<file path="src/rtl/rollover_sched_pkg.sv">
// Shared types and defaults for the rollover scheduler.
// Optional live divisor update is enabled by defining ROLLOVER_SCHED_LIVE_CFG_EN.
package rollover_sched_pkg;

    localparam int DEF_NUM_CH = 4;
    localparam int DEF_CNT_W  = 16;

    typedef enum logic [1:0] {
        ST_IDLE = 2'd0,
        ST_SYNC = 2'd1,
        ST_RUN  = 2'd2
    } sched_state_e;

    // Channel-select width; a single-channel build still needs one select bit.
    function automatic int ch_width(input int n);
        return (n > 1) ? $clog2(n) : 1;
    endfunction

endpackage

</file>
<file path="src/rtl/rollover_channel.sv">
// One rollover channel: divisor register, down-counter and registered pulse.
// With ROLLOVER_SCHED_LIVE_CFG_EN a shadow divisor allows updates while running.
module rollover_channel
    import rollover_sched_pkg::*;
#(
    parameter int CNT_W = DEF_CNT_W
) (
    input  logic             clk,
    input  logic             rst_n,
    input  logic             load,
    input  logic             run,
    input  logic             go,
    input  logic             wr,
`ifdef ROLLOVER_SCHED_LIVE_CFG_EN
    input  logic             live,
`endif
    input  logic [CNT_W-1:0] wr_div,
    output logic             pulse
);

    logic [CNT_W-1:0] div_reg, div_next;
    logic [CNT_W-1:0] cnt_reg, cnt_next;
    logic             pulse_next;

    function automatic logic [CNT_W-1:0] reload(input logic [CNT_W-1:0] d);
        return (d == '0) ? '0 : d - 1'b1;
    endfunction

`ifdef ROLLOVER_SCHED_LIVE_CFG_EN
    logic [CNT_W-1:0] shadow_reg, shadow_next;
    logic             pending_reg, pending_next;

    always_comb begin
        div_next     = div_reg;
        cnt_next     = cnt_reg;
        shadow_next  = shadow_reg;
        pending_next = pending_reg;
        if (load) begin
            if (pending_reg) begin
                div_next     = shadow_reg;
                pending_next = 1'b0;
            end
            cnt_next = reload(div_next);
        end else if (run && div_reg != '0) begin
            if (cnt_reg == '0) begin
                // Old period has completed: a pending divisor takes over here.
                if (pending_reg) begin
                    div_next     = shadow_reg;
                    pending_next = 1'b0;
                end
                cnt_next = reload(div_next);
            end else begin
                cnt_next = cnt_reg - 1'b1;
            end
        end
        if (wr) begin
            if (!live) begin
                div_next     = wr_div;
                pending_next = 1'b0;
            end else if (div_next != '0) begin
                shadow_next  = wr_div;
                pending_next = 1'b1;
            end else begin
                // A disabled channel has no period to finish, so it starts at once.
                div_next = wr_div;
                cnt_next = reload(wr_div);
            end
        end
        pulse_next = go && (div_next != '0) && (cnt_next == '0);
    end
`else
    always_comb begin
        div_next = div_reg;
        cnt_next = cnt_reg;
        if (load) begin
            cnt_next = reload(div_reg);
        end else if (run && div_reg != '0) begin
            cnt_next = (cnt_reg == '0) ? reload(div_reg) : cnt_reg - 1'b1;
        end
        if (wr) begin
            div_next = wr_div;
        end
        pulse_next = go && (div_next != '0) && (cnt_next == '0);
    end
`endif

    always_ff @(posedge clk or negedge rst_n) begin
        if (!rst_n) begin
            div_reg <= '0;
            cnt_reg <= '0;
            pulse   <= 1'b0;
        end else begin
            div_reg <= div_next;
            cnt_reg <= cnt_next;
            pulse   <= pulse_next;
        end
    end

`ifdef ROLLOVER_SCHED_LIVE_CFG_EN
    always_ff @(posedge clk or negedge rst_n) begin
        if (!rst_n) begin
            shadow_reg  <= '0;
            pending_reg <= 1'b0;
        end else begin
            shadow_reg  <= shadow_next;
            pending_reg <= pending_next;
        end
    end
`endif

endmodule

</file>
<file path="src/rtl/rollover_scheduler.sv">
// Multi-channel rollover generator with a common phase-aligning clock-reset pulse.
// Define ROLLOVER_SCHED_LIVE_CFG_EN to accept divisor writes while running.
module rollover_scheduler
    import rollover_sched_pkg::*;
#(
    parameter int NUM_CH = DEF_NUM_CH,
    parameter int CNT_W  = DEF_CNT_W
) (
    input  logic                          i_clk,
    input  logic                          i_reset_n,
    input  logic                          i_cfg_valid,
    output logic                          o_cfg_ready,
    input  logic [ch_width(NUM_CH)-1:0]   i_cfg_ch,
    input  logic [CNT_W-1:0]              i_cfg_div,
    input  logic                          i_start,
    input  logic                          i_stop,
    output logic [NUM_CH-1:0]             o_roll_over,
    output logic                          o_clk_reset,
    output logic                          o_running
);

    localparam int CH_W = ch_width(NUM_CH);

    sched_state_e state_reg, state_next;
    logic         clk_reset_reg, running_reg;
    logic         load, run, go, cfg_fire;

    // Stop has priority over start in every state.
    always_comb begin
        state_next = state_reg;
        case (state_reg)
            ST_IDLE: if (i_start && !i_stop) state_next = ST_SYNC;
            ST_SYNC: state_next = i_stop ? ST_IDLE : ST_RUN;
            ST_RUN:  if (i_stop) state_next = ST_IDLE;
            default: state_next = ST_IDLE;
        endcase
    end

    assign load = (state_reg == ST_SYNC);
    assign run  = (state_reg == ST_RUN) && !i_stop;
    assign go   = (state_next == ST_RUN);

`ifdef ROLLOVER_SCHED_LIVE_CFG_EN
    assign o_cfg_ready = (state_reg == ST_IDLE) || (state_reg == ST_RUN);
`else
    assign o_cfg_ready = (state_reg == ST_IDLE);
`endif
    assign cfg_fire = i_cfg_valid && o_cfg_ready;

    always_ff @(posedge i_clk or negedge i_reset_n) begin
        if (!i_reset_n) begin
            state_reg     <= ST_IDLE;
            clk_reset_reg <= 1'b0;
            running_reg   <= 1'b0;
        end else begin
            state_reg     <= state_next;
            clk_reset_reg <= (state_next == ST_SYNC);
            running_reg   <= (state_next == ST_RUN);
        end
    end

    assign o_clk_reset = clk_reset_reg;
    assign o_running   = running_reg;

    // Out-of-range channel selects match no channel and are silently dropped.
    generate
        for (genvar gi = 0; gi < NUM_CH; gi++) begin : g_ch
            rollover_channel #(
                .CNT_W (CNT_W)
            ) u_ch (
                .clk    (i_clk),
                .rst_n  (i_reset_n),
                .load   (load),
                .run    (run),
                .go     (go),
                .wr     (cfg_fire && (i_cfg_ch == CH_W'(gi))),
`ifdef ROLLOVER_SCHED_LIVE_CFG_EN
                .live   (state_reg == ST_RUN),
`endif
                .wr_div (i_cfg_div),
                .pulse  (o_roll_over[gi])
            );
        end
    endgenerate

endmodule

</file>
<file path="config.mk">
export PLATFORM = asap7
export DESIGN_NAME = rollover_scheduler
export DESIGN_NICKNAME = d
export VERILOG_FILES = /design/src/rtl/rollover_sched_pkg.sv /design/src/rtl/rollover_channel.sv /design/src/rtl/rollover_scheduler.sv
export SDC_FILE = /design/constraint.sdc
export NUM_CORES = 1
export LEC_CHECK = 0
export ABC_AREA = 1
export BUFFER_PORTS_ARGS = -buffer_cell BUFx4_ASAP7_75t_R
export CAP_MARGIN = 20
export CORE_MARGIN = 1
export CORE_UTILIZATION = 52
export CORNER = TC
export DETAILED_ROUTE_END_ITERATION = 12
export PLACE_DENSITY = 0.74
export SLEW_MARGIN = 20
export SYNTH_ARGS = -nofsm -noshare
export SYNTH_HDL_FRONTEND = slang
export SYNTH_SLANG_ARGS = --single-unit
export TNS_END_PERCENT = 5
</file>
<file path="constraint.sdc">
# times in ps, capacitances in fF
create_clock -name i_clk -period 540 [get_ports i_clk]
set_clock_uncertainty 15 [all_clocks]
set_input_delay 27 -clock i_clk [delete_from_list [all_inputs] [get_ports i_clk]]
set_output_delay 27 -clock i_clk [all_outputs]
set_load 1 [all_outputs]
</file>
; ---- After elaboration in Yosys (flattened, before gate mapping)
; Cells that the tools add are included.
[op_classes]
eq_ne = 7
mux = 24
reduce_logical = 42
add_sub_neg = 8
[op_table]
columns = operator, n
row1 = $mux W16, 20
row2 = $logic_not A16 Y1, 12
row3 = $reduce_bool A16 Y1, 8
row4 = $sub A16 B1 Y16 const B, 8
row5 = $logic_and A1 B1 Y1, 19
row6 = $eq A2 B2 Y1 const B, 4
row7 = $eq A2 B1 Y1 const B, 3
row8 = $mux W2, 3
row9 = $pmux W2 S3, 1
row10 = $logic_not A2 Y1, 2
row11 = $logic_not A1 Y1, 1
[totals]
wordCells = 96
reg_bits = 136
inputBits = 23

; ---- Longest topological paths before layout
[logic_depth]
ltp_word = 7
mapped_depth = 15
mapped_depth_nobuf = 13

; ---- Modules after synthesis
; A second synthesis with hierarchy kept.
[unflattened]
hier_cells = 1332
area_unflattened_um2 = 170.469
[by_module_without_submodules]
columns = mod, cells_each, n_inst, area_each_um2, seq_area_each_um2
row1 = rollover_channel, 326, 4, 41.772, 12.510
row2 = rollover_scheduler, 28, 1, 3.383, 0.758

; ---- Least setup slack after synthesis
; No wires, ideal clock.
[synth_path]
path_type = reg-to-reg
from = reg g_ch[1].u_ch.div_reg[0]
to = reg g_ch[1].u_ch.pulse
t_arrival_ps = 358.9
setup_slack_ps = 143.3
path_stages_with_launch = 15
cell_sequence = DFFASRHQNx1 > NAND2x2 > NOR3x2 > NAND2x2 > INVx3 > AOI21x1 > AOI21x1 > INVx4 > BUFx12f > NOR2x1 > NOR2x1 > NAND2x1 > NOR2x1 > NAND2x1 > NOR3x2
[synth_between]
elab_chain_len = 7
word_cells_on_any_way = 13
cone_classes = 1 x add/sub / 5 x mux / 7 x reduce/logical
[synth_rtl]
columns = element, line
row1 = "start, declared", rollover_channel.sv:21  ; logic [CNT_W-1:0] div_reg, div_next;
row2 = "start signal, assigned", rollover_channel.sv:93  ; div_reg <= div_next;
row3 = $sub A16 B1 Y16 / $logic_not A16 Y1 (equally long branches), rollover_channel.sv:26  ; return (d == '0) ? '0 : d - 1'b1;
row4 = $mux W16, rollover_channel.sv:26
row5 = $mux W16, rollover_channel.sv:78  ; cnt_next = (cnt_reg == '0) ? reload(div_reg) : cnt_reg - 1'b1;
row6 = $mux W16, rollover_channel.sv:77  ; end else if (run && div_reg != '0) begin
row7 = $mux W16, rollover_channel.sv:75  ; if (load) begin
row8 = $logic_not A16 Y1, rollover_channel.sv:83  ; pulse_next = go && (div_next != '0) && (cnt_next == '0);
row9 = $logic_and A1 B1 Y1 *, rollover_channel.sv:83
row10 = net g_ch[1].u_ch.pulse_next, rollover_channel.sv:23  ; logic pulse_next;
row11 = "end signal, assigned", rollover_channel.sv:95  ; pulse <= pulse_next;
row12 = "end, declared", rollover_channel.sv:18  ; output logic pulse
; The timed path passes the listed nets; every way through them passes the cells marked *.

==> flow_summary_export.csv <==
group,metric,value,unit
finish,syn2layout_area_growth,12.1,%
worst_setup_path,worst-r2r-setup-slack,71,ps
sta,f_max,2130,MHz
sta,finalSetupViolations,0,
routing,vias,11100,
logic_synthesis,post_synth.cell_area_avg,0.121,um2
routing,vias_per_cell,6.78,
place,io_buffer_count,29,
clocking,h-tree-depth,4,
logic_synthesis,synth.yosys.seq_area_share,32.3,%
sta,timing.setup.tns,0,ps
worst_setup_path,largest_incremental_delay_on_the_critical_path,78,ps
routing,drc,0,
sta,final_period_minus_worst_setup_slack,469,ps
sta,layout_worst_path_cycle_share,86.9,%
global_routing,grt.total_usage,9.82,%
min_path,hold_path_class,"in -> reg",
finish,layout-drive-gt1-share,19.4,%
sta,worst_pin_slew,167,ps
logic_synthesis,synth_warnings,1,
die,floorplan.initialDensity,52.5,%
global_routing,grt_pass1_wl,4.86,mm
worst_setup_path,path_common_cell,"NOR2x1_ASAP7_75t_R",
die,io_pins,30,
sta,rsz0062_at_grt,"false",
die,die_width,19.4,um
clocking,cts_setup_buffers,0,
worst_setup_path,rr_startpoint,"o_running",
worst_setup_path,worst-setup-path-type,"reg -> reg",
place,placed_cells_incl_taps,1557,
clocking,cts.clk_slew.worst_paths,18,ps
die,floorplan.die_area,376,um2
finish,final_core_util,58.9,%
clocking,number_of_hold_buffers_added_after_cts,50,
logic_synthesis,postSynth.topFlopCell,"DFFASRHQNx1_ASAP7_75t_R",
worst_setup_path,cp_cell_sequence,"INVx4 > AND3x1 > OAI21x1 > INVx2 > AOI21x1 > INVx2 > NOR2x1 > OAI22x1 > NOR2x1 > NAND3x1 > NOR2x1",
clocking,numClockSinks,134,
die,fp.dieH,19.4,um
clocking,max-clock-path-buffers,2,
finish,final_cells,1640,
run,maxCapViolations,0,
sta,timing.final.max_slew_violations,0,
die,core_outline_area,300,um2
pwr,power_density,7730,mW/mm2
clocking,cts_tree,"built",
min_path,hold-path-endpoint,"g_ch[3].u_ch.div_reg[1]",
worst_setup_path,timing.critical_path.to_type,"register",
clocking,tritoncts.num_buffers,17,
logic_synthesis,synth-async-reset-ratio,100,%
worst_setup_path,critical_path.startpoint_type,"register",
min_path,hold_critical_path_depth,5,
min_path,start_point_of_the_worst_min_delay_path,"i_cfg_div[1]",
global_routing,grt_max_degree,70,
place,gpl.final_weighted_congestion,0.586,
place,detailed_place_hpwl,2.27,mm
routing,wl,3.02,mm
worst_setup_path,timing.critical_path.slowest_stage_cell,"DFFASRHQNx1_ASAP7_75t_R",
worst_setup_path,crit_required,603,ps
worst_setup_path,cp_top_family,"simple AND/OR/NAND/NOR gates",
sta,worst_rel_slew_slack,48.0,%
worst_setup_path,worstPathMaxFanout,14,
run_status,failed_checks,"negative hold slack",
worst_setup_path,worst-endpoint-arrival,532,ps
logic_synthesis,netlist_area,157,um2
die,rows,64,
routing,ant_nets,0,
finish,diodes,0,
routing,detailedRoute.firstPassIterationCount,4,
worst_setup_path,critical_path.reg2reg.endpoint,"g_ch[0].u_ch.pulse",
logic_synthesis,synth_cells,1298,
logic_synthesis,synth.lib_cells_used.distinct,34,
run_status,status,"finished, violations left",
global_routing,vias_in_the_first_global_route,10100,
sta,hold_ws,-0.0688,ps
global_routing,globalRouteOverflowTotal,0,
routing,drt-initial-drc-count,155,
routing,detail_route.wl_per_cell,1.84,um
pwr,peakVddDrop,0.00270,V
sta,timing.final.hold_violations,1,
clocking,cts_root_buf,"BUFx4_ASAP7_75t_R",
pwr,leakage,118,nW
worst_setup_path,cp.buffers_inverters,3,
worst_setup_path,reg2reg_depth,11,
clocking,clock_latency,87,ps
logic_synthesis,postSynthRegisterBits,134,
finish,design.final.nets,1522,
[kinds of logic after synthesis]
kind of cell	synth area share (%)
AO/OA/AOI/OAI	17.4
XOR/XNOR	3.47
buffers and inverters	8.20
flip-flops	32.3
other	0.0278
AND/OR/NAND/NOR	38.6
[worst max-delay path by stage]
stage | start | to | slack (ps) | depth (start not counted)
6_report | o_running | g_ch[0].u_ch.pulse | 71 | 11
4_1_cts | o_running | g_ch[0].u_ch.pulse | 67 | 11
3_5_place_dp | o_running | g_ch[0].u_ch.pulse | 73 | 11
2_1_floorplan | g_ch[1].u_ch.div_reg[0] | g_ch[1].u_ch.pulse | 143 | 14
5_1_grt | g_ch[0].u_ch.div_reg[0] | g_ch[0].u_ch.pulse | 48 | 12
3_3_place_gp | o_running | g_ch[0].u_ch.pulse | 80 | 11
[per-layer routing]
metal	global-route usage (%)	up-vias	wire length (um)
M1	-	4347	-
M2	22.8	6127	1120
M3	20.9	593	1580
M4	2.13	51	281
M5	1.76	0	42
M6	0	0	0
M7	0	-	0
[worst register-to-register path: stages (launching register included)]
cell,delay (ps)
DFFASRHQNx1_ASAP7_75t_R,78
INVx4_ASAP7_75t_R,17
AND3x1_ASAP7_75t_R,57
OAI21x1_ASAP7_75t_R,29
INVx2_ASAP7_75t_R,31
AOI21x1_ASAP7_75t_R,64
INVx2_ASAP7_75t_R,64
NOR2x1_ASAP7_75t_R,35
OAI22x1_ASAP7_75t_R,18
NOR2x1_ASAP7_75t_R,18
NAND3x1_ASAP7_75t_R,20
NOR2x1_ASAP7_75t_R,14
[area by class of cell]
type | count | area (um2)
clock inverter | 12 | 1.31
inverter | 199 | 9.05
multi-input combinational | 921 | 93.6
sequential | 134 | 50.8
tap | 128 | 3.73
timing repair buffer | 92 | 8.06
clock buffer | 20 | 3.98
tie | 134 | 5.86
fill | 1608 | 123
[through the flow]
step / instance area (um2) / setup WS (ps) / power [W]
5_1_grt: 176 / 47.8 / 0.00141
4_1_cts: 176 / 67.0 / 0.00137
3_5_place_dp: 167 / 73.4 / 0.00106
6_report: 176 / 70.6 / 0.00136
3_3_place_gp: 167 / 79.7 / 0.00105
2_1_floorplan: 163 / 143 / 0.000997
[cells in the mapped netlist, types with 7 or more instances]
cell / n / area share [%]
NAND3x1_ASAP7_75t_R: 26 / 2.7
INVx2_ASAP7_75t_R: 8 / 0.30
OA21x2_ASAP7_75t_R: 49 / 3.2
NOR2x2_ASAP7_75t_R: 11 / 1.0
AND3x1_ASAP7_75t_R: 72 / 4.0
NAND2x1_ASAP7_75t_R: 196 / 11
INVx1_ASAP7_75t_R: 185 / 5.1
OR3x1_ASAP7_75t_R: 25 / 1.4
XNOR2x2_ASAP7_75t_R: 11 / 1.1
AO21x1_ASAP7_75t_R: 60 / 3.3
BUFx2_ASAP7_75t_R: 32 / 1.5
AND2x2_ASAP7_75t_R: 39 / 2.2
OR2x2_ASAP7_75t_R: 9 / 0.50
DFFASRHQNx1_ASAP7_75t_R: 134 / 32
NOR3x1_ASAP7_75t_R: 20 / 2.0
NOR2x1_ASAP7_75t_R: 219 / 12
OAI21x1_ASAP7_75t_R: 73 / 5.4
OAI22x1_ASAP7_75t_R: 7 / 0.65
NAND2x2_ASAP7_75t_R: 10 / 0.93
AOI21x1_ASAP7_75t_R: 57 / 4.2
XOR2x2_ASAP7_75t_R: 23 / 2.3
[layout by cell type (no fill, tap or decap), types with 25 or more instances in the layout]
cell type,netlist,routed
AO21x1_ASAP7_75t_R,60,60
OAI21x1_ASAP7_75t_R,73,73
NOR2x1_ASAP7_75t_R,219,219
NAND2x1_ASAP7_75t_R,196,196
OA21x2_ASAP7_75t_R,49,49
OR3x1_ASAP7_75t_R,25,25
AND2x2_ASAP7_75t_R,39,39
NAND3x1_ASAP7_75t_R,26,26
INVx1_ASAP7_75t_R,185,185
BUFx4_ASAP7_75t_R,0,30
AOI21x1_ASAP7_75t_R,57,57
AND3x1_ASAP7_75t_R,72,72
TIEHIx1_ASAP7_75t_R,1,134
DFFASRHQNx1_ASAP7_75t_R,134,134
BUFx2_ASAP7_75t_R,32,50
[where the power goes]
| part | total, W | internal [W] | switching [W] |
|---|---|---|---|
| Sequential | 0.000491 | 0.000388 | 0.000103 |
| Combinational | 0.000575 | 0.000243 | 0.000331 |
| Clock | 0.000298 | 0.000164 | 0.000134 |
Power figures use the tool's default switching activity.
